The PDK used here is IHP SG13G2 with a modified .lib file: the timing, capacitance and power values were changed, while the .lef, .gds and wire RC files are unchanged. All results below are for the modified .lib, and differ from what the original PDK gives.

--- src/rtl/pulse_generator.sv ---
// Emits N evenly spaced single-cycle pulses per CNT_WINDOW-clock window.
// Build option: PULSE_GENERATOR_ONESHOT_EN stops generation after the first window of each start.
module pulse_generator #(
    parameter logic [31:0] CNT_WINDOW = 32'd200_000_000
) (
    input  logic       clk_in,
    input  logic       rst_in,
    input  logic [7:0] rate_in,
    input  logic       rate_valid_in,
    output logic       rate_ready_out,
    input  logic       start_in,
    input  logic       stop_in,
    output logic       pulse_out,
    output logic       window_out,
    output logic       busy_out,
    output logic [7:0] sent_cnt_out
);

    typedef enum logic [1:0] {
        ST_IDLE  = 2'd0,
        ST_RUN   = 2'd1,
        ST_DRAIN = 2'd2
    } state_t;

    state_t      state_q, state_d;
    logic [7:0]  act_q, act_d;
    logic [7:0]  pend_q, pend_d;
    logic        pend_v_q, pend_v_d;
    logic [31:0] acc_q, acc_d;
    logic [31:0] tim_q, tim_d;
    logic [7:0]  cnt_q, cnt_d;
    logic        pulse_q, pulse_d;
    logic        window_q, window_d;
    logic        busy_q, busy_d;
    logic [7:0]  sent_q, sent_d;

    logic        active;
    logic        boundary;
    logic        fire;
    logic        accept;
    logic [32:0] sum_w;
    logic [31:0] acc_wrap;

    assign active   = (state_q != ST_IDLE);
    assign boundary = active && (tim_q == CNT_WINDOW - 32'd1);
    assign accept   = rate_valid_in && !pend_v_q;
    // Bresenham-style accumulator: the true sum never exceeds 2*CNT_WINDOW-1.
    assign sum_w    = {1'b0, acc_q} + {25'd0, act_q};
    assign fire     = active && (sum_w >= {1'b0, CNT_WINDOW});
    assign acc_wrap = sum_w[31:0] - CNT_WINDOW;

    always_comb begin
        state_d  = state_q;
        act_d    = act_q;
        pend_d   = pend_q;
        pend_v_d = pend_v_q;
        acc_d    = acc_q;
        tim_d    = tim_q;
        cnt_d    = cnt_q;
        pulse_d  = 1'b0;
        window_d = 1'b0;
        sent_d   = sent_q;
        busy_d   = active;

        if (!active) begin
            acc_d = '0;
            tim_d = '0;
            cnt_d = '0;
            if (accept) begin
                act_d = rate_in;
            end
        end else begin
            acc_d    = fire ? acc_wrap : sum_w[31:0];
            pulse_d  = fire;
            window_d = boundary;
            if (boundary) begin
                tim_d  = '0;
                cnt_d  = '0;
                sent_d = cnt_q + {7'd0, fire};
            end else begin
                tim_d = tim_q + 32'd1;
                cnt_d = cnt_q + {7'd0, fire};
            end
            // A queued rate is promoted only on the boundary so each window uses one rate.
            if (boundary && pend_v_q) begin
                act_d    = pend_q;
                pend_v_d = 1'b0;
            end else if (accept) begin
                pend_d   = rate_in;
                pend_v_d = 1'b1;
            end
        end

        case (state_q)
            ST_IDLE: begin
                if (start_in && !stop_in) begin
                    state_d = ST_RUN;
                end
            end
            ST_RUN: begin
`ifdef PULSE_GENERATOR_ONESHOT_EN
                if (boundary) begin
                    state_d = ST_IDLE;
                end else if (stop_in) begin
                    state_d = ST_DRAIN;
                end
`else
                if (stop_in) begin
                    state_d = ST_DRAIN;
                end
`endif
            end
            ST_DRAIN: begin
                if (boundary) begin
                    state_d = ST_IDLE;
                end
            end
            default: state_d = ST_IDLE;
        endcase
    end

    always_ff @(posedge clk_in) begin
        if (rst_in) begin
            state_q  <= ST_IDLE;
            act_q    <= '0;
            pend_q   <= '0;
            pend_v_q <= 1'b0;
            acc_q    <= '0;
            tim_q    <= '0;
            cnt_q    <= '0;
            pulse_q  <= 1'b0;
            window_q <= 1'b0;
            busy_q   <= 1'b0;
            sent_q   <= '0;
        end else begin
            state_q  <= state_d;
            act_q    <= act_d;
            pend_q   <= pend_d;
            pend_v_q <= pend_v_d;
            acc_q    <= acc_d;
            tim_q    <= tim_d;
            cnt_q    <= cnt_d;
            pulse_q  <= pulse_d;
            window_q <= window_d;
            busy_q   <= busy_d;
            sent_q   <= sent_d;
        end
    end

    assign rate_ready_out = !pend_v_q;
    assign pulse_out      = pulse_q;
    assign window_out     = window_q;
    assign busy_out       = busy_q;
    assign sent_cnt_out   = sent_q;

endmodule

--- config.mk ---
export PLATFORM = ihp-sg13g2
export DESIGN_NAME = pulse_generator
export DESIGN_NICKNAME = d
export VERILOG_FILES = /design/src/rtl/pulse_generator.sv
export SDC_FILE = /design/constraint.sdc
export NUM_CORES = 1
export LEC_CHECK = 0
export ABC_AREA = 1
export BUFFER_PORTS_ARGS = -buffer_cell sg13g2_buf_2
export CORE_MARGIN = 35
export CORE_UTILIZATION = 40
export DETAILED_ROUTE_END_ITERATION = 10
export HOLD_SLACK_MARGIN = 0.12
export LIB_FILES = /design/modified/sg13g2_stdcell_typ_1p20V_25C.lib
export PLACE_DENSITY = 0.55
export SETUP_SLACK_MARGIN = 0.1
export SLEW_MARGIN = 15
export SYNTH_ARGS = -nofsm -noshare
export SYNTH_HDL_FRONTEND = slang
export SYNTH_SLANG_ARGS = --single-unit
--- constraint.sdc ---
create_clock -name clk_in -period 3.9 [get_ports clk_in]
set_input_delay 0.39 -clock clk_in [delete_from_list [all_inputs] [get_ports clk_in]]
set_output_delay 0.39 -clock clk_in [all_outputs]
set_load 0.02 [all_outputs]
--- ihp-sg13g2_excerpts/config.mk ---
# Excerpt of ihp-sg13g2/config.mk
# A value set with ?= is a default, which the design's own settings replace.
export DONT_USE_CELLS += \
sg13g2_lgcp_1 \
sg13g2_sighold \
sg13g2_slgcp_1 \
sg13g2_dfrbp_2
export MIN_ROUTING_LAYER    ?= Metal2
export MAX_ROUTING_LAYER    ?= Metal5
--- ihp-sg13g2_excerpts/tech.lef ---
# Excerpt of ihp-sg13g2/lef/sg13g2_tech.lef
LAYER Metal1
  TYPE ROUTING ;
  DIRECTION HORIZONTAL ;
  PITCH 0.42 ;
  WIDTH 0.16 ;
END Metal1
LAYER Metal2
  TYPE ROUTING ;
  DIRECTION VERTICAL ;
  PITCH 0.48 ;
  WIDTH 0.20 ;
END Metal2
LAYER Metal3
  TYPE ROUTING ;
  DIRECTION HORIZONTAL ;
  PITCH 0.42 ;
  WIDTH 0.20 ;
END Metal3
LAYER Metal4
  TYPE ROUTING ;
  DIRECTION VERTICAL ;
  PITCH 0.48 ;
  WIDTH 0.20 ;
END Metal4
LAYER Metal5
  TYPE ROUTING ;
  DIRECTION HORIZONTAL ;
  PITCH 0.42 ;
  WIDTH 0.20 ;
END Metal5
# Excerpt of ihp-sg13g2/lef/sg13g2_stdcell.lef
SITE CoreSite
  CLASS CORE ;
  SIZE 0.48 BY 3.78 ;
END CoreSite
--- ihp-sg13g2_excerpts/setRC.tcl ---
# Excerpt of ihp-sg13g2/setRC.tcl
# Resistance in kohm and capacitance in pF, per um of wire. Final timing uses extracted values instead.
set_layer_rc -layer Metal2 -resistance 2.53519E-03 -capacitance 1.69121E-04
set_layer_rc -layer Metal3 -resistance 1.54329E-03 -capacitance 1.82832E-04
set_layer_rc -layer Metal4 -resistance 6.31424E-04 -capacitance 1.66454E-04
set_layer_rc -layer Metal5 -resistance 6.84051E-04 -capacitance 8.57431E-05
set_wire_rc -signal -resistance 2.07259E-03 -capacitance 1.73072E-04
set_wire_rc -clock -resistance 2.48603E-03 -capacitance 1.44812E-04
--- ihp-sg13g2_excerpts/modified/cells.lib ---
/* modified .lib: these are not the original PDK's values */
/* An excerpt, not the whole library; the values are the modified ones that the flow read. Cells:
   for some kinds of gate, the type with the most total area after synthesis of the first run. It
   also covers part of the worst setup path after synthesis of the first run. Delay tables are given
   for some arcs of that path, cut to the rows and columns near its slews and loads. Further tables
   are examples, with their first few index points only. Other cells, attributes and tables are
   omitted. */
/* /design/modified/sg13g2_stdcell_typ_1p20V_25C.lib (modified) */
library (sg13g2_stdcell_typ_1p20V_25C) {
  delay_model : table_lookup;
  capacitive_load_unit (1,pf);
  leakage_power_unit : "1pW";
  time_unit : "1ns";
  voltage_unit : "1V";
  nom_voltage : 1.2;
  power_lut_template (POWER_7x7ds1) {
    variable_1 : input_transition_time;
    variable_2 : total_output_net_capacitance;
  }
  lu_table_template (TIMING_DELAY_7x7ds1) {
    variable_1 : input_net_transition;
    variable_2 : total_output_net_capacitance;
  }
  power_lut_template (passive_POWER_7x1ds1) {
    variable_1 : input_transition_time;
  }
  cell (sg13g2_a21oi_1) {
    area : 9.072;
    cell_leakage_power : 172.86;
    pin (Y) {
      direction : "output";
      function : "!((A1*A2)+B1)";
      timing () {
        related_pin : "A1";
        timing_sense : negative_unate;
        timing_type : combinational;
        cell_rise (TIMING_DELAY_7x7ds1) {
          index_1 ("0.0186, 0.0966, 0.174");
          index_2 ("0.001, 0.0234");
          values ( \
            "0.0516012, 0.196573", \
            "0.0799126, 0.232278", \
            "0.0954103, 0.262297" \
          );
        }
      }
      internal_power () {
        related_pin : "B1";
        rise_power (POWER_7x7ds1) {
          index_1 ("0.0186, 0.0966");
          index_2 ("0.001, 0.0234");
          values ( \
            "0.00240321, 0.0028827", \
            "0.00233951, 0.00261601" \
          );
        }
      }
    }
    pin (A1) {
      direction : "input";
      capacitance : 0.00313448;
    }
    pin (A2) {
      direction : "input";
      capacitance : 0.00317147;
    }
    pin (B1) {
      direction : "input";
      capacitance : 0.00299342;
    }
  }
  cell (sg13g2_and2_2) {
    area : 10.8864;
    cell_leakage_power : 168.256;
    pin (X) {
      direction : "output";
      function : "(A*B)";
    }
    pin (A) {
      direction : "input";
      capacitance : 0.00281789;
    }
    pin (B) {
      direction : "input";
      capacitance : 0.00283407;
    }
  }
  cell (sg13g2_and3_1) {
    area : 12.7008;
    pin (X) {
      direction : "output";
      function : "(A*B*C)";
      timing () {
        related_pin : "A";
        timing_sense : positive_unate;
        timing_type : combinational;
        cell_rise (TIMING_DELAY_7x7ds1) {
          index_1 ("0.0186, 0.0966");
          index_2 ("0.001, 0.0234, 0.039");
          values ( \
            "0.0530412, 0.0976497, 0.123588", \
            "0.071803, 0.116713, 0.142821" \
          );
        }
      }
    }
    pin (A) {
      direction : "input";
      capacitance : 0.00281465;
    }
    pin (B) {
      direction : "input";
      capacitance : 0.002791;
    }
    pin (C) {
      direction : "input";
      capacitance : 0.00279995;
    }
  }
  cell (sg13g2_buf_1) {
    area : 7.2576;
    cell_leakage_power : 79.4282;
    pin (X) {
      direction : "output";
      function : "A";
    }
    pin (A) {
      direction : "input";
      capacitance : 0.00271607;
    }
  }
  cell (sg13g2_buf_8) {
    area : 23.5872;
    pin (X) {
      direction : "output";
      function : "A";
      timing () {
        related_pin : "A";
        timing_sense : positive_unate;
        timing_type : combinational;
        cell_rise (TIMING_DELAY_7x7ds1) {
          index_1 ("0.0186, 0.0966");
          index_2 ("0.001, 0.1872, 0.312");
          values ( \
            "0.0351984, 0.0810879, 0.108724", \
            "0.0590175, 0.105648, 0.13319" \
          );
        }
      }
    }
    pin (A) {
      direction : "input";
      capacitance : 0.0102789;
    }
  }
  cell (sg13g2_dfrbpq_1) {
    area : 48.9888;
    cell_leakage_power : 382.887;
    pin (Q) {
      direction : "output";
      function : "IQ";
      timing () {
        related_pin : "CLK";
        timing_sense : non_unate;
        timing_type : rising_edge;
        cell_rise (TIMING_DELAY_7x7ds1) {
          index_1 ("0.0186, 0.0966");
          index_2 ("0.001, 0.0234");
          values ( \
            "0.0922241, 0.130718", \
            "0.114391, 0.153224" \
          );
        }
      }
    }
    pin (CLK) {
      direction : "input";
      capacitance : 0.00354519;
      internal_power () {
        rise_power (passive_POWER_7x1ds1) {
          index_1 ("0.0186, 0.0966");
          values ( \
            "0.0125934, 0.012153" \
          );
        }
      }
    }
    pin (D) {
      direction : "input";
      capacitance : 0.00181711;
    }
    pin (RESET_B) {
      direction : "input";
      capacitance : 0.00651092;
    }
    ff (IQ,IQN) {
      clear : "RESET_B'";
      clocked_on : "CLK";
      next_state : "D";
    }
  }
  cell (sg13g2_inv_1) {
    area : 5.4432;
    cell_leakage_power : 63.0032;
    pin (Y) {
      direction : "output";
      function : "!(A)";
      timing () {
        related_pin : "A";
        timing_sense : negative_unate;
        timing_type : combinational;
        cell_rise (TIMING_DELAY_7x7ds1) {
          index_1 ("0.0186, 0.0966");
          index_2 ("0.001, 0.0234, 0.039");
          values ( \
            "0.0205647, 0.0848969, 0.128137", \
            "0.0398334, 0.127379, 0.172342" \
          );
        }
      }
    }
    pin (A) {
      direction : "input";
      capacitance : 0.00344094;
    }
  }
  cell (sg13g2_nand2_1) {
    area : 7.2576;
    cell_leakage_power : 77.1833;
    pin (Y) {
      direction : "output";
      function : "!(A*B)";
    }
    pin (A) {
      direction : "input";
      capacitance : 0.00360741;
    }
    pin (B) {
      direction : "input";
      capacitance : 0.00372265;
    }
  }
  cell (sg13g2_nand2b_2) {
    area : 14.5152;
    pin (Y) {
      direction : "output";
      function : "!(!A_N*B)";
      timing () {
        related_pin : "B";
        timing_sense : negative_unate;
        timing_type : combinational;
        cell_rise (TIMING_DELAY_7x7ds1) {
          index_1 ("0.0186, 0.0966");
          index_2 ("0.001, 0.0468, 0.078");
          values ( \
            "0.0155875, 0.0666124, 0.0999552", \
            "0.0297731, 0.0995086, 0.13402" \
          );
        }
      }
    }
    pin (A_N) {
      direction : "input";
      capacitance : 0.0027496;
    }
    pin (B) {
      direction : "input";
      capacitance : 0.00701958;
    }
  }
  cell (sg13g2_nor2_1) {
    area : 7.2576;
    cell_leakage_power : 97.8497;
    pin (Y) {
      direction : "output";
      function : "!(A+B)";
      internal_power () {
        related_pin : "B";
        rise_power (POWER_7x7ds1) {
          index_1 ("0.0186, 0.0966");
          index_2 ("0.001, 0.0234");
          values ( \
            "0.00188939, 0.00224278", \
            "0.00181883, 0.00202853" \
          );
        }
      }
    }
    pin (A) {
      direction : "input";
      capacitance : 0.00346638;
    }
    pin (B) {
      direction : "input";
      capacitance : 0.00332773;
    }
  }
  cell (sg13g2_nor2_2) {
    area : 10.8864;
    pin (Y) {
      direction : "output";
      function : "!(A+B)";
      timing () {
        related_pin : "B";
        timing_sense : negative_unate;
        timing_type : combinational;
        cell_rise (TIMING_DELAY_7x7ds1) {
          index_1 ("0.0186, 0.0966");
          index_2 ("0.001, 0.0234");
          values ( \
            "0.034167, 0.109249", \
            "0.0567434, 0.146566" \
          );
        }
      }
    }
    pin (A) {
      direction : "input";
      capacitance : 0.00661578;
    }
    pin (B) {
      direction : "input";
      capacitance : 0.00638892;
    }
  }
  cell (sg13g2_o21ai_1) {
    area : 9.072;
    cell_leakage_power : 172.23;
    pin (Y) {
      direction : "output";
      function : "!((A1+A2)*B1)";
      timing () {
        related_pin : "A1";
        timing_sense : negative_unate;
        timing_type : combinational;
        cell_rise (TIMING_DELAY_7x7ds1) {
          index_1 ("0.0186, 0.0966, 0.174");
          index_2 ("0.001, 0.0234, 0.039");
          values ( \
            "0.0601573, 0.201264, 0.297886", \
            "0.0858135, 0.230429, 0.327305", \
            "0.102496, 0.255389, 0.352619" \
          );
        }
      }
    }
    pin (A1) {
      direction : "input";
      capacitance : 0.00394471;
    }
    pin (A2) {
      direction : "input";
      capacitance : 0.0039085;
    }
    pin (B1) {
      direction : "input";
      capacitance : 0.00375527;
    }
  }
  cell (sg13g2_or2_1) {
    area : 9.072;
    cell_leakage_power : 140.172;
    pin (X) {
      direction : "output";
      function : "(A+B)";
      timing () {
        related_pin : "A";
        timing_sense : positive_unate;
        timing_type : combinational;
        cell_rise (TIMING_DELAY_7x7ds1) {
          index_1 ("0.0186, 0.0966");
          index_2 ("0.001, 0.0234");
          values ( \
            "0.0552394, 0.119894", \
            "0.0916598, 0.156827" \
          );
        }
      }
    }
    pin (A) {
      direction : "input";
      capacitance : 0.0029625;
    }
    pin (B) {
      direction : "input";
      capacitance : 0.00275654;
    }
  }
  cell (sg13g2_tiehi) {
    area : 7.2576;
    cell_leakage_power : 47.0335;
    pin (L_HI) {
      direction : "output";
      function : "1";
    }
  }
  cell (sg13g2_xnor2_1) {
    area : 14.5152;
    cell_leakage_power : 181.133;
    pin (Y) {
      direction : "output";
      function : "!(A^B)";
      timing () {
        related_pin : "A";
        timing_sense : non_unate;
        timing_type : combinational;
        cell_rise (TIMING_DELAY_7x7ds1) {
          index_1 ("0.0186, 0.0966");
          index_2 ("0.001, 0.0234, 0.039");
          values ( \
            "0.0375333, 0.128626, 0.190679", \
            "0.0565371, 0.150822, 0.213127" \
          );
        }
      }
    }
    pin (A) {
      direction : "input";
      capacitance : 0.00567801;
    }
    pin (B) {
      direction : "input";
      capacitance : 0.00513919;
    }
  }
}
The following results are with the modified .lib, not the original.
Word level (Yosys, flattened, before mapping)
Index checks and enable logic that the tools add are counted.
{"block": "totals", "out_inout_bits": 12, "regBits": 102, "wordCells": 53, "inputBits": 13}
{"block": "classes", "order_cmp": 1, "n_eq_ne": 7, "muxes": 10, "reduce_logical": 18, "bitwise_logic": 2, "add_sub_neg": 4}
{"operator": "32-bit by 8-bit adder with 33-bit output", "count": 1}
{"operator": "33-bit by 28-bit greater-or-equal comparator with 1-bit output (second input constant)", "count": 1}
{"operator": "32-bit by 1-bit adder with 32-bit output (second input constant)", "count": 1}
{"operator": "32-bit by 28-bit equality test with 1-bit output (second input constant)", "count": 1}
{"operator": "32-bit two-way mux", "count": 1}
{"operator": "32-bit by 28-bit subtractor with 32-bit output (second input constant)", "count": 1}
{"operator": "8-bit two-way mux", "count": 3}
{"operator": "8-bit by 1-bit adder with 8-bit output", "count": 1}
{"operator": "2-bit two-way mux", "count": 3}
{"operator": "2-bit != test (second input constant)", "count": 3}
{"operator": "2-bit case mux with 3 select lines", "count": 1}
{"operator": "2-bit AND reduction", "count": 3}
{"operator": "3-bit AND reduction", "count": 2}
{"operator": "2-bit nonzero test", "count": 3}
{"operator": "1-bit logical AND", "count": 5}
{"operator": "3-bit OR reduction", "count": 1}
{"operator": "2-bit by 1-bit equality test with 1-bit output (second input constant)", "count": 1}
{"operator": "2-bit equality test (second input constant)", "count": 1}
{"operator": "1-bit zero test", "count": 2}
{"operator": "2-bit zero test", "count": 1}
{"operator": "1-bit two-way mux", "count": 2}
{"operator": "2-bit by 1-bit != test with 1-bit output (second input constant)", "count": 1}
{"operator": "1-bit inverter", "count": 2}
{"operator": "2-bit OR reduction", "count": 1}

Longest topological paths before layout
Gate-level depths: netlist of the first run.
{"block": "depth", "ltp_word": 5, "ltp_mapped": 32, "mapped_depth_nobuf": 31}

Worst setup path before layout of the first run
OpenSTA, ideal clock, no wires.
{"block": "synth_timing", "path_kind": "reg2reg", "from": "reg tim_q[0]", "to": "reg tim_q[30]", "path_buffers": 1, "setup_slack_ns": 1.858, "path_stages_with_launch": 33, "synth_period_minus_slack_ns": 2.042, "required_time_ns": 3.832, "arrival_time_ns": 1.975, "setup_time_ns": 0.068, "cell_sequence": "dfrbpq_1 and2_2 and2_2 and2_2 and2_2 and2_2 and2_2 and2_2 buf_8 and2_2 and2_2 and2_2 and2_2 and2_2 nand2_2 nor2_2 and2_2 and2_2 and2_2 and2_2 and2_2 and2_2 and2_2 and2_2 and2_2 and2_2 nand2_2 nor2_2 nand2_2 nor2_2 nand2_2 nand2b_2 and3_1"}
{"block": "synth_via", "elab_chain_cells": 3, "word_cells_on_any_way": 4, "classes_between": "add/sub (1); eq/ne (1); reduce/logical (2)"}
{"element": "start, declared", "line_no": "30", "text": "logic [31:0] tim_q, tim_d;"}
{"element": "start signal, assigned", "line_no": "141", "text": "tim_q <= tim_d;"}
{"element": "parallel branches: the longest is 3 deep, another holds 32-bit by 1-bit adder with 32-bit output"}
Several ways; the timed one is not identified.
A chain may end at the register's enable or synchronous reset.

Worst setup path in the final report of the first run
Ends and elaborated chain as after synthesis.

The excerpt's cells in the synthesized netlist of the first run
{"cell_type": "dfrbpq_1", "count": 102, "area_um2": 4996.9}
{"cell_type": "nor2_1", "count": 83, "area_um2": 602.4}
{"cell_type": "a21oi_1", "count": 46, "area_um2": 417.3}
{"cell_type": "o21ai_1", "count": 46, "area_um2": 417.3}
{"cell_type": "nand2_1", "count": 54, "area_um2": 391.9}
{"cell_type": "xnor2_1", "count": 25, "area_um2": 362.9}
{"cell_type": "inv_1", "count": 61, "area_um2": 332.0}
{"cell_type": "and2_2", "count": 22, "area_um2": 239.5}
{"cell_type": "and3_1", "count": 16, "area_um2": 203.2}
{"cell_type": "buf_1", "count": 16, "area_um2": 116.1}
{"cell_type": "buf_8", "count": 2, "area_um2": 47.2}
{"cell_type": "nor2_2", "count": 4, "area_um2": 43.5}
{"cell_type": "or2_1", "count": 4, "area_um2": 36.3}
{"cell_type": "nand2b_2", "count": 2, "area_um2": 29.0}
{"cell_type": "tiehi", "count": 1, "area_um2": 7.3}
{"cell_type": "types not in the excerpt (15)", "count": 131, "area_um2": 1349.9}
{"cell_type": "all cells", "count": 615, "area_um2": 9592.7}

Worst setup path after synthesis of the first run, arc by arc
OpenSTA, ideal clock, no wires.
{"block": "synth_path_start", "path_kind": "reg2reg", "launch_clock_arrival_ns": 0.0000}
{"cell_type": "dfrbpq_1", "pins": "CLK -> Q", "edges": "rise -> rise", "input_transition_ns": 0.0000, "load_pF": 0.0097, "cell_delay_ns": 0.1018}
{"cell_type": "and2_2", "pins": "A -> X", "edges": "rise -> rise", "input_transition_ns": 0.0298, "load_pF": 0.0096, "cell_delay_ns": 0.0602}
{"cell_type": "and2_2", "pins": "A -> X", "edges": "rise -> rise", "input_transition_ns": 0.0229, "load_pF": 0.0096, "cell_delay_ns": 0.0582}
{"cell_type": "and2_2", "pins": "A -> X", "edges": "rise -> rise", "input_transition_ns": 0.0228, "load_pF": 0.0096, "cell_delay_ns": 0.0582}
{"cell_type": "and2_2", "pins": "A -> X", "edges": "rise -> rise", "input_transition_ns": 0.0228, "load_pF": 0.0096, "cell_delay_ns": 0.0582}
{"cell_type": "and2_2", "pins": "A -> X", "edges": "rise -> rise", "input_transition_ns": 0.0228, "load_pF": 0.0096, "cell_delay_ns": 0.0582}
{"cell_type": "and2_2", "pins": "A -> X", "edges": "rise -> rise", "input_transition_ns": 0.0228, "load_pF": 0.0104, "cell_delay_ns": 0.0590}
{"cell_type": "and2_2", "pins": "A -> X", "edges": "rise -> rise", "input_transition_ns": 0.0236, "load_pF": 0.0104, "cell_delay_ns": 0.0593}
{"cell_type": "buf_8", "pins": "A -> X", "edges": "rise -> rise", "input_transition_ns": 0.0237, "load_pF": 0.0162, "cell_delay_ns": 0.0405}
{"cell_type": "and2_2", "pins": "A -> X", "edges": "rise -> rise", "input_transition_ns": 0.0138, "load_pF": 0.0096, "cell_delay_ns": 0.0557}
{"cell_type": "and2_2", "pins": "A -> X", "edges": "rise -> rise", "input_transition_ns": 0.0229, "load_pF": 0.0097, "cell_delay_ns": 0.0583}
{"cell_type": "and2_2", "pins": "A -> X", "edges": "rise -> rise", "input_transition_ns": 0.0229, "load_pF": 0.0103, "cell_delay_ns": 0.0590}
{"cell_type": "[... 9 more ...]"}
{"cell_type": "and2_2", "pins": "A -> X", "edges": "rise -> rise", "input_transition_ns": 0.0238, "load_pF": 0.0104, "cell_delay_ns": 0.0593}
{"cell_type": "and2_2", "pins": "A -> X", "edges": "rise -> rise", "input_transition_ns": 0.0238, "load_pF": 0.0104, "cell_delay_ns": 0.0593}
{"cell_type": "and2_2", "pins": "A -> X", "edges": "rise -> rise", "input_transition_ns": 0.0238, "load_pF": 0.0104, "cell_delay_ns": 0.0593}
{"cell_type": "and2_2", "pins": "A -> X", "edges": "rise -> rise", "input_transition_ns": 0.0238, "load_pF": 0.0097, "cell_delay_ns": 0.0586}
{"cell_type": "and2_2", "pins": "A -> X", "edges": "rise -> rise", "input_transition_ns": 0.0230, "load_pF": 0.0147, "cell_delay_ns": 0.0633}
{"cell_type": "nand2_2", "pins": "A -> Y", "edges": "rise -> fall", "input_transition_ns": 0.0285, "load_pF": 0.0096, "cell_delay_ns": 0.0384}
{"cell_type": "nor2_2", "pins": "B -> Y", "edges": "fall -> rise", "input_transition_ns": 0.0341, "load_pF": 0.0147, "cell_delay_ns": 0.0862}
{"cell_type": "nand2_2", "pins": "A -> Y", "edges": "rise -> fall", "input_transition_ns": 0.0877, "load_pF": 0.0133, "cell_delay_ns": 0.0602}
{"cell_type": "nor2_2", "pins": "B -> Y", "edges": "fall -> rise", "input_transition_ns": 0.0479, "load_pF": 0.0142, "cell_delay_ns": 0.0901}
{"cell_type": "nand2_2", "pins": "A -> Y", "edges": "rise -> fall", "input_transition_ns": 0.0877, "load_pF": 0.0096, "cell_delay_ns": 0.0529}
{"cell_type": "nand2b_2", "pins": "B -> Y", "edges": "fall -> rise", "input_transition_ns": 0.0405, "load_pF": 0.0028, "cell_delay_ns": 0.0218}
{"cell_type": "and3_1", "pins": "A -> X", "edges": "rise -> rise", "input_transition_ns": 0.0193, "load_pF": 0.0018, "cell_delay_ns": 0.0548}
{"block": "synth_capture", "arrival_time_ns": 1.9746, "required_time_ns": 3.8324, "setup_slack_ns": 1.8578}

The following results are with the modified .lib, not the original.
==> impl_metrics.ini, run 1 <==
[outcome]
status = complete, but fails checks
violations = max-fanout violations

[clock_tree]
hold_buffers = 0
post_cts.repair.setup_buffers = 0
numCtsBuffers = 17
cts_tree = done
clockBufferDepth = 2
insertion_delay_ns = 0.19
cts_root_buf = buf_8
cts_sinks = 102
cts-htree-levels = 4
clk_pin_slew_ns = 0.02
cts_resized = 0

[route]
drt_iter0_markers = 202
vias = 4082
drtAntennaViolNets = 0
drt-total-wl_um = 15000
via_per_inst = 5.33
routedWlPerCell_um = 19.5
first_pass_iters = 4
route.detailed.drc = 0

[placed_design]
place.gp.congestion = 0.478
dp_hpwl_um = 11600
placed_area_mm2 = 0.0105
io_buffer_count = 24
dpl.cell_count = 739

[setup_path]
endpoint = tim_q[30]
r2r_end = tim_q[30]
rrSetupSlack_ns = 1.70
max_stage_delay_ns = 0.11
worstSetupPathType = flop to flop
start_kind = flop
r2r_start = tim_q[0]
worstPathRequired_ns = 4.03
critPathLaunch = tim_q[0]
r2r_cells = 31
worstPathMaxFanout = 5
crit_path_frequent_cell = and2_2
worstPathArrival_ns = 2.33
crit_slowest_cell = dfrbpq_1
end_kind = flop

[timing]
drv_fanout = 1
drv_slew = 0
tns_ns = 0
fmax_mhz = 455
report.final.setup_viol = 0
tightest_slew_ns = 0.422
period_needed_ns = 2.20
hold_viol = 0
rsz0062_at_grt = false
finalClockSkew_ns = 0.00371
maxSlewHeadroom_pct = 83.2
fin_crit_sh_pct = 56.4

[power]
p_seq_share_pct = 66.8
p_per_area_mw_per_mm2 = 219
irDropWorstVdd_uv = 15200
p_clk_share_pct = 30.5
p_int_uw = 2050
p_sw_uw = 421
p_leak_uw = 0.658
p_sw_share_pct = 17.1
p_comb_share_pct = 2.7

[floorplan]
core_mm2 = 0.0234
std_cell_rows = 40
die_area_mm2 = 0.0506
nWellTaps = 0
die_h_um = 225
start_util_pct = 41.0
io_pins = 25
die_w_um = 225

[logic_synthesis]
yosysSeqAreaShare_pct = 52.1
avgSynthCellArea_um2 = 15.6
synthTopCellsByArea = dfrbpq_1, nor2_1, a21oi_1
yosys.area.top_type = dfrbpq_1
synth_flop_cell = dfrbpq_1
synth_cells = 615
yosys.area.top_type_share_pct = 52.1
syn-cell-area_mm2 = 0.00959
synth_cell_types = 30
ys_warn_count = 1
synth_seq_cells = 102

[grt]
grt.overflow.total = 0
first_global_vias = 4053
grt_pass1_wl_um = 24200
grt.total_usage_pct = 4.09
grt_max_degree = 17
antenna_found_initial = 0

[run]
max_cap_violations = 0

[finish]
fin_util_pct = 48.4
fin_area_mm2 = 0.0113
syn_to_final_growth_pct = 17.8
nNetsFinal = 771
drive_above_1_share_pct = 10.6
finalNonFillerCells = 766
n_antenna_cell = 0
fill_cells = 1381

[min_path]
hold_path_class = flop to flop
==> through the flow <==
step                      setup slack (ns)  power, uW  hold slack, ns
final                                 1.70       2470           0.174
after detailed placement              1.71       1720           0.171
after global routing                  1.47       2550           0.190
after floorplan                       1.86       1710           0.159
after CTS                             1.70       2500           0.174
after global placement                1.75       1720           0.166
==> cell type report <==
class	instances	area [um2]	share of cell area (%)
flip-flops and latches	102	5000	44.2
multi-input cells	429	4060	35.9
clock buffers	17	749	6.63
tie cells	102	740	6.55
repair buffers	45	370	3.28
inverters	61	332	2.94
clock inverters	10	54.4	0.482
==> flip-flops by register name, indices dropped and copies added (netlist names) <==
signal        cells
act_q             8
busy_out          1
pulse_out         1
pend_v_q          1
pend_q            8
tim_q            32
window_out        1
sent_cnt_out      8
acc_q            32
cnt_q             8
state_q           2
==> metal layers <==
metal / GRT usage [%] / vias up / wire length (um)
Metal1: - / 2274 / -
Metal2: 10.8 / 1748 / 8850
Metal3: 5.99 / 60 / 5770
Metal4: 0 / 0 / 335
Metal5: 0 / - / 0
==> cells by family after synthesis <==
group / share of synthesized area [%]
AOI/OAI and AO/OA: 8.98
xor gates and xnor gates: 6.05
buffers and inverters: 5.54
DFF: 52.1
other: 0.0757
and+or+nand+nor: 27.3
==> cell usage after synthesis, types with 5 or more instances <==
cell      instances
inv_1            61
o21ai_1          46
xnor2_1          25
dfrbpq_1        102
nor2b_1           8
a21oi_1          46
nand2_1          54
nand2_2          11
and2_1           18
buf_1            16
xor2_1           15
and2_2           22
nor2_1           83
nor4_1            5
nand4_1           8
nand3_1          20
nor3_1           31
and3_1           16
==> worst max-delay path: cells and delay by family (launching register included) <==
family	cells	cell delay, ns
flip-flops	1	0.11
AND/OR/NAND/NOR	31	1.98
==> worst min-delay path by stage <==
stage	start	end	slack, ns	depth (start not counted)
after detailed placement	tim_q[0]	tim_q[0]	0.17	1
after CTS	tim_q[0]	tim_q[0]	0.17	1
final	tim_q[0]	tim_q[0]	0.17	1
after global routing	tim_q[0]	tim_q[0]	0.19	1
after floorplan	tim_q[0]	tim_q[0]	0.16	1
after global placement	tim_q[0]	tim_q[0]	0.17	1
==> placed cells by master (no fill, tap or decap), drive strengths merged <==
cell type and n:
nand2b 5, xnor2 25, or2 4, and4 3
nor4 5, nand2 65, xor2 15, o21ai 46
a21o 1, and3 17, nor2b 8, buf 62
nand4 8, nand3b 2, nor2 87, nand3 20
nor3 31, inv 71, and2 40, a21oi 46
dfrbpq 102, tiehi 102, a221oi 1
==> power groups by stage <==
stage | sequential (uW) | combinational (uW) | clock [uW]
2_1_floorplan | 1660 | 49.0 | 0
3_3_place_gp | 1660 | 66.1 | 0
6_report | 1650 | 67.2 | 753
3_5_place_dp | 1660 | 66.6 | 0
4_1_cts | 1650 | 66.8 | 782
5_1_grt | 1650 | 78.1 | 819
No activity file was read; power rests on OpenSTA's default activity.
==> run 2, diff against run 1 <==
--- a/config.mk
+++ b/config.mk
@@ -12,7 +12,7 @@
 export DETAILED_ROUTE_END_ITERATION = 10
 export HOLD_SLACK_MARGIN = 0.12
 export LIB_FILES = /design/modified/sg13g2_stdcell_typ_1p20V_25C.lib
-export PLACE_DENSITY = 0.55
+export PLACE_DENSITY = 0.58
 export SETUP_SLACK_MARGIN = 0.1
 export SLEW_MARGIN = 15
 export SYNTH_ARGS = -nofsm -noshare
==> constraint.sdc (replaced) <==
create_clock -name clk_in -period 1.8 [get_ports clk_in]
set_input_delay 0.18 -clock clk_in [delete_from_list [all_inputs] [get_ports clk_in]]
set_output_delay 0.18 -clock clk_in [all_outputs]
set_load 0.02 [all_outputs]
The following results are with the modified .lib, not the original.
==> run 2 against run 1 <==
Net effect:
- the flow finishes with violations (max-fanout violations, negative setup slack)
- utilization rose by 10 points
- wire length rose by 27%
- non-clock buffer count rose by 264
- die area did not move
- combinational power rose to 3.3 times the previous value
- sequential power rose by 120%
- cell area rose by 21%
- via count rose by 25%
- largest cell class unchanged
==> impl_metrics.ini, run 2 (synthesis gave the netlist of run 1 again) <==
[outcome]
status = complete, but fails checks
violations = max-fanout violations, negative setup slack

[finish]
n_antenna_cell = 0
reg_top3 = acc_q (32), tim_q (32)
fill_cells = 1279
syn_to_final_growth_pct = 42.4
fin_util_pct = 58.4
nNetsFinal = 1035
drive_above_1_share_pct = 18.7
finalNonFillerCells = 1030
layout_commonest_cell = buf_1
mostFrequentLayoutCells = buf_1, tiehi, dfrbpq_1, nor2_1, inv_1

[placed_design]
dp_hpwl_um = 12700
place.gp.congestion = 0.482
io_buffer_count = 24
dpl.cell_count = 859

[setup_path]
worstPathArrival_ns = 2.27
start_kind = flop
r2r_start = acc_q[1]
worstSetupPathType = flop to flop
endpoint = acc_q[1]
crit_slowest_cell = dfrbpq_2
end_kind = flop
critical_path_depth = 44
critical_path.top_delay_family = buffers and inverters
crit_path_frequent_cell = buf_1
r2r_cells = 44
rrSetupSlack_ns = -0.37
r2r_end = acc_q[1]
worstPathMaxFanout = 2
max_stage_delay_ns = 0.11
cp.buffers_inverters = 41
worstPathRequired_ns = 1.91
critPathLaunch = acc_q[1]

[floorplan]
die_w_um = 225
io_pins = 25
core_mm2 = 0.0234
std_cell_rows = 40
die_area_mm2 = 0.0506
nWellTaps = 0
start_util_pct = 41.0
die_h_um = 225

[grt]
grt.total_usage_pct = 4.98
grt.overflow.total = 0
grt_max_degree = 17
first_global_vias = 5173
grt_pass1_wl_um = 30200
antenna_found_initial = 0

[clock_tree]
cts-htree-levels = 4
clockBufferDepth = 2
insertion_delay_ns = 0.20
clk_pin_slew_ns = 0.02
numCtsBuffers = 17
cts_sinks = 102
cts_tree = done
cts_root_buf = buf_8

[route]
route.detailed.drc = 0
drt-total-wl_um = 19100
vias = 5091
metal2_length_um = 11300
drt_iter0_markers = 218
dr_wl_metal4_um = 598
via_per_inst = 4.94
routedWlPerCell_um = 18.5
first_pass_iters = 4
drtAntennaViolNets = 0
wl_metal3_um = 7130

[power]
p_leak_uw = 0.562
power_uw = 5440
irDropWorstVdd_uv = 7790
p_per_area_mw_per_mm2 = 398

[timing]
report.final.setup_viol = 38
rsz0062_at_grt = true
period_needed_ns = 2.17
fin_crit_sh_pct = 120
tightest_slew_ns = 0.272
drv_slew = 0
setup_slack_ns = -0.367
drv_fanout = 1
fmax_mhz = 462
hold_viol = 0
maxSlewHeadroom_pct = 89.2
finalClockSkew_ns = 0.0137

[min_path]
hold_path_class = input port to flop

[run]
max_cap_violations = 0
[run 2: layout make-up]
type                       count  area (um2)  share of cell area (%)
multi-input combinational    429        4330                    31.7
sequential                   102        5000                    36.6
inverter                      61         343                    2.51
clock buffer                  17         749                    5.49
clock inverter                10        54.4                   0.399
timing repair buffer         309        2440                    17.9
tie                          102         740                    5.42
[run 2: power by group]
part / internal (uW) / switching (uW)
registers: 3560 / 12.9
clock network: 844 / 797
logic: 68.8 / 153
total: 4470 / 963
[run 2: stage by stage]
| stage | worst slack (ns) | TNS (ns) | hold slack, ns | cell area (um2) |
|---|---|---|---|---|
| finish | -0.367 | -3.65 | 0.168 | 13700 |
| CTS | -0.179 | -1.17 | 0.168 | 13400 |
| detailed placement | -0.159 | -2.81 | 0.202 | 11500 |
| global route | -0.466 | -10.07 | 0.148 | 13700 |
| global placement | -0.134 | -1.34 | 0.200 | 11500 |
| floorplan | -0.242 | -1.19 | 0.159 | 10400 |
[run 2: how the worst min path moves through the flow]
stage	from	endpoint	slack, ns	cells after the start
after floorplan	tim_q[0]	tim_q[0]	0.16	1
after global placement	tim_q[0]	tim_q[0]	0.20	2
after detailed placement	tim_q[0]	tim_q[0]	0.20	2
after CTS	rate_in[5]	pend_q[5]	0.17	3
after global routing	rate_in[2]	pend_q[2]	0.15	3
final	rate_in[0]	pend_q[0]	0.17	3
[run 2: worst reg2reg max path: cells and delay by family (launching register included)]
family        cells  stage delay [ns]
flops             1             0.11
xor+xnor          1             0.09
buf+inv          41             1.74
simple gates      2             0.15
[run 2: repair_timing]
action                     CTS  global route
hold endpoints to repair     2             0
pin swaps                   26            23
setup buffers              130            11
setup endpoints to repair   45            49
resized for setup           48            42
hold buffers                 3             0
[run 2: metal layers]
metal / vias to the layer above / global-route usage [%] / share of wire [%]
Metal5: - / 0 / 0.031
Metal4: 2 / 0.295 / 3.1
Metal3: 98 / 7.17 / 37
Metal2: 2189 / 13.1 / 59
Metal1: 2802 / - / -
==> run 3, diff against run 2 <==
--- a/config.mk
+++ b/config.mk
@@ -5,14 +5,12 @@
 export SDC_FILE = /design/constraint.sdc
 export NUM_CORES = 1
 export LEC_CHECK = 0
-export ABC_AREA = 1
 export BUFFER_PORTS_ARGS = -buffer_cell sg13g2_buf_2
 export CORE_MARGIN = 35
 export CORE_UTILIZATION = 40
 export DETAILED_ROUTE_END_ITERATION = 10
 export HOLD_SLACK_MARGIN = 0.12
 export LIB_FILES = /design/modified/sg13g2_stdcell_typ_1p20V_25C.lib
-export PLACE_DENSITY = 0.58
 export SETUP_SLACK_MARGIN = 0.1
 export SLEW_MARGIN = 15
 export SYNTH_ARGS = -nofsm -noshare
==> constraint.sdc (replaced) <==
create_clock -name clk_in -period 1.8 [get_ports clk_in]
set_input_delay 0.45 -clock clk_in [delete_from_list [all_inputs] [get_ports clk_in]]
set_output_delay 0.45 -clock clk_in [all_outputs]
set_load 0.02 [all_outputs]
The following results are with the modified .lib, not the original.
==> run 3 against run 2 <==
Net effect:
- the flow finishes with violations (max-fanout violations)
- non-clock buffer count shrank 211
- worst hold slack is essentially flat
- clock power is essentially flat
- critical path type unchanged
- cell area shrank 10%
- setup slack gained 0.39 ns
- cell count shrank 21%
- wire length shrank 8.5%
- sequential share of layout area grew 4.2 points
- first-iteration DRC count grew 5.5%
- register-to-register slack gained 0.39 ns
==> impl_metrics.ini, run 3 <==
[placed_design]
dp_hpwl_um = 12900
io_buffer_count = 24
place.gp.congestion = 0.470

[floorplan]
std_cell_rows = 41
die_h_um = 229
start_util_pct = 41.0
io_pins = 25
die_area_mm2 = 0.0522
die_w_um = 229
core_mm2 = 0.0245
nWellTaps = 0

[logic_synthesis]
synth_cell_types = 34
ys_warn_count = 1
synthTopCellsByArea = dfrbpq_1, nor2_1, xnor2_1
ys_top_cells_by_count = dfrbpq_1, nor2_1, nand2_1, xnor2_1, xor2_1
synth_seq_cells = 102
avgSynthCellArea_um2 = 16.2
synth_cells = 620
yosys.area.top_type = dfrbpq_1
synth.most_common_cell = dfrbpq_1
synth_flop_cell = dfrbpq_1
yosysSeqAreaShare_pct = 49.7
syn-cell-area_mm2 = 0.0101
yosys.area.top_type_share_pct = 49.7

[power]
p_leak_uw = 0.672
p_comb_share_pct = 3.2
irDropWorstVdd_uv = 5390
p_seq_share_pct = 66.5
p_sw_uw = 935
p_clk_share_pct = 30.3
power_uw = 5380
p_sw_share_pct = 17.4
p_per_area_mw_per_mm2 = 439
p_int_uw = 4450

[clock_tree]
hold_buffers = 0
cts_root_buf = buf_8
cts_sinks = 102
cts_tree = done
insertion_delay_ns = 0.19
cts-htree-levels = 4
clk_pin_slew_ns = 0.02
clockBufferDepth = 2
numCtsBuffers = 17

[setup_path]
worstPathRequired_ns = 1.92
end_kind = flop
critical_path_depth = 14
r2r_cells = 14
crit_slowest_cell = a221oi_1
rrSetupSlack_ns = 0.02
crit_path_frequent_cell = a221oi_1
r2r_end = sent_cnt_out[3]
critPathLaunch = acc_q[1]
worstPathArrival_ns = 1.90
path_cells = or2_1 -> a221oi_1 -> or4_2 -> nand3_1 -> a221oi_1 -> buf_2 -> nor2b_2 -> a221oi_1 -> buf_2 -> buf_1 -> buf_8 -> nand3_1 -> nor3_2 -> nor3_2
r2r_start = acc_q[1]
cp.buffers_inverters = 4
worstSetupPathType = flop to flop
start_kind = flop
critical_path.top_delay_family = simple AND/OR/NAND/NOR gates
max_stage_delay_ns = 0.20
endpoint = sent_cnt_out[3]
worstPathMaxFanout = 6

[finish]
fin_util_pct = 49.9
multiInputGateArea_mm2 = 0.00479
syn_to_final_growth_pct = 21.9
regArea_mm2 = 0.00500
fill_cells = 1442
drive_above_1_share_pct = 10.1
n_antenna_cell = 0
mostFrequentLayoutCells = tiehi, dfrbpq_1, nor2_1, buf_1, nand2_1
layout_commonest_cell = tiehi
reg_top3 = acc_q (32), tim_q (32)
nNetsFinal = 819

[timing]
drv_fanout = 1
hold_viol = 0
finalClockSkew_ns = 0.00366
maxSlewHeadroom_pct = 81.0
fmax_mhz = 563
fin_crit_sh_pct = 98.8
drv_slew = 0
report.final.setup_viol = 0
period_needed_ns = 1.78
rsz0062_at_grt = true
tightest_slew_ns = 0.477

[grt]
grt.total_usage_pct = 4.45
first_global_vias = 4518
antenna_found_initial = 0
grt_pass1_wl_um = 27700
grt_max_degree = 17
grt.overflow.total = 0

[route]
via_per_inst = 5.55
vias = 4516
drtAntennaViolNets = 0
metal2_length_um = 10200
route.detailed.drc = 0
dr_wl_metal4_um = 349
drt-total-wl_um = 17500
routedWlPerCell_um = 21.4
first_pass_iters = 4
wl_metal3_um = 6940
drt_iter0_markers = 230

[outcome]
status = complete, but fails checks
violations = max-fanout violations

[run]
max_cap_violations = 0

[min_path]
hold_path_class = flop to flop
-- run 3: cell types whose count changed after synthesis, moves of 10 or more --
cell     delta
xnor2_1    +12
buf_1      +11
nor3_1     -14
xor2_1     +18
a21oi_1    -20
nand2_1    +10
nand2_2    -11
inv_1      -40
nand3_1    +12
nor2_1     +13
o21ai_1    -17
and2_2     -22
-- run 3: repair_timing --
item / 4_1_cts / 5_1_grt
pin swaps: 7 / 33
setup buffers: 6 / 30
endpoints found under the setup margin: 21 / 37
gates resized for setup: 2 / 32
-- run 3: cell type report --
type | count | area share [%]
Clock buffer | 17 | 6.11
Clock inverter | 10 | 0.444
Inverter | 21 | 0.932
Multi-Input combinational cell | 464 | 39.1
Sequential cell | 102 | 40.8
Tie cell | 102 | 6.04
Timing Repair Buffer | 98 | 6.63
-- run 3: worst min-delay path by stage --
stage | start | endpoint | cells after the start
after floorplan | acc_q[31] | acc_q[31] | 1
after global placement | acc_q[31] | acc_q[31] | 1
after detailed placement | acc_q[31] | acc_q[31] | 1
after CTS | acc_q[31] | acc_q[31] | 1
after global routing | acc_q[31] | acc_q[31] | 1
final | acc_q[31] | acc_q[31] | 1
-- run 3: power by group through the flow --
stage	Clock (uW)	Combinational, uW	Sequential [uW]
global placement	0	161	3600
global route	1770	195	3580
floorplan	0	125	3590
finish	1630	173	3580
detailed placement	0	163	3600
CTS	1680	164	3580
-- run 3: per-stage QoR --
stage	instances	cell area [um2]	setup WS (ns)	hold WS (ns)	TNS, ns
after CTS	784	11900	0.105	0.171	0
after floorplan	721	10800	0.103	0.156	0
after global placement	751	11000	0.0156	0.165	0
after detailed placement	751	11000	-0.0337	0.167	-0.0928
final	814	12300	0.0223	0.168	0
after global routing	814	12300	-0.0792	0.180	-0.683
-- run 3: routing by layer --
layer | GRT usage [%] | vias up | part of all wire [%]
Metal1 | - | 2463 | -
Metal2 | 11.5 | 1985 | 58
Metal3 | 6.80 | 68 | 40
Metal4 | 0 | 0 | 2.0
Metal5 | 0 | - | 0
-- run 3: kinds of logic (layout without fill, tap and decap cells) --
| logic type | after synthesis | count (layout) | share of synthesized area, % |
|---|---|---|---|
| AOI/OAI and AO/OA | 81 | 81 | 8.37 |
| xor gates and xnor gates | 70 | 70 | 10.1 |
| buffers and inverters | 53 | 146 | 3.73 |
| DFF | 102 | 102 | 49.7 |
| muxes | 5 | 5 | 0.902 |
| other | 1 | 102 | 0.0722 |
| and+or+nand+nor | 308 | 308 | 27.1 |
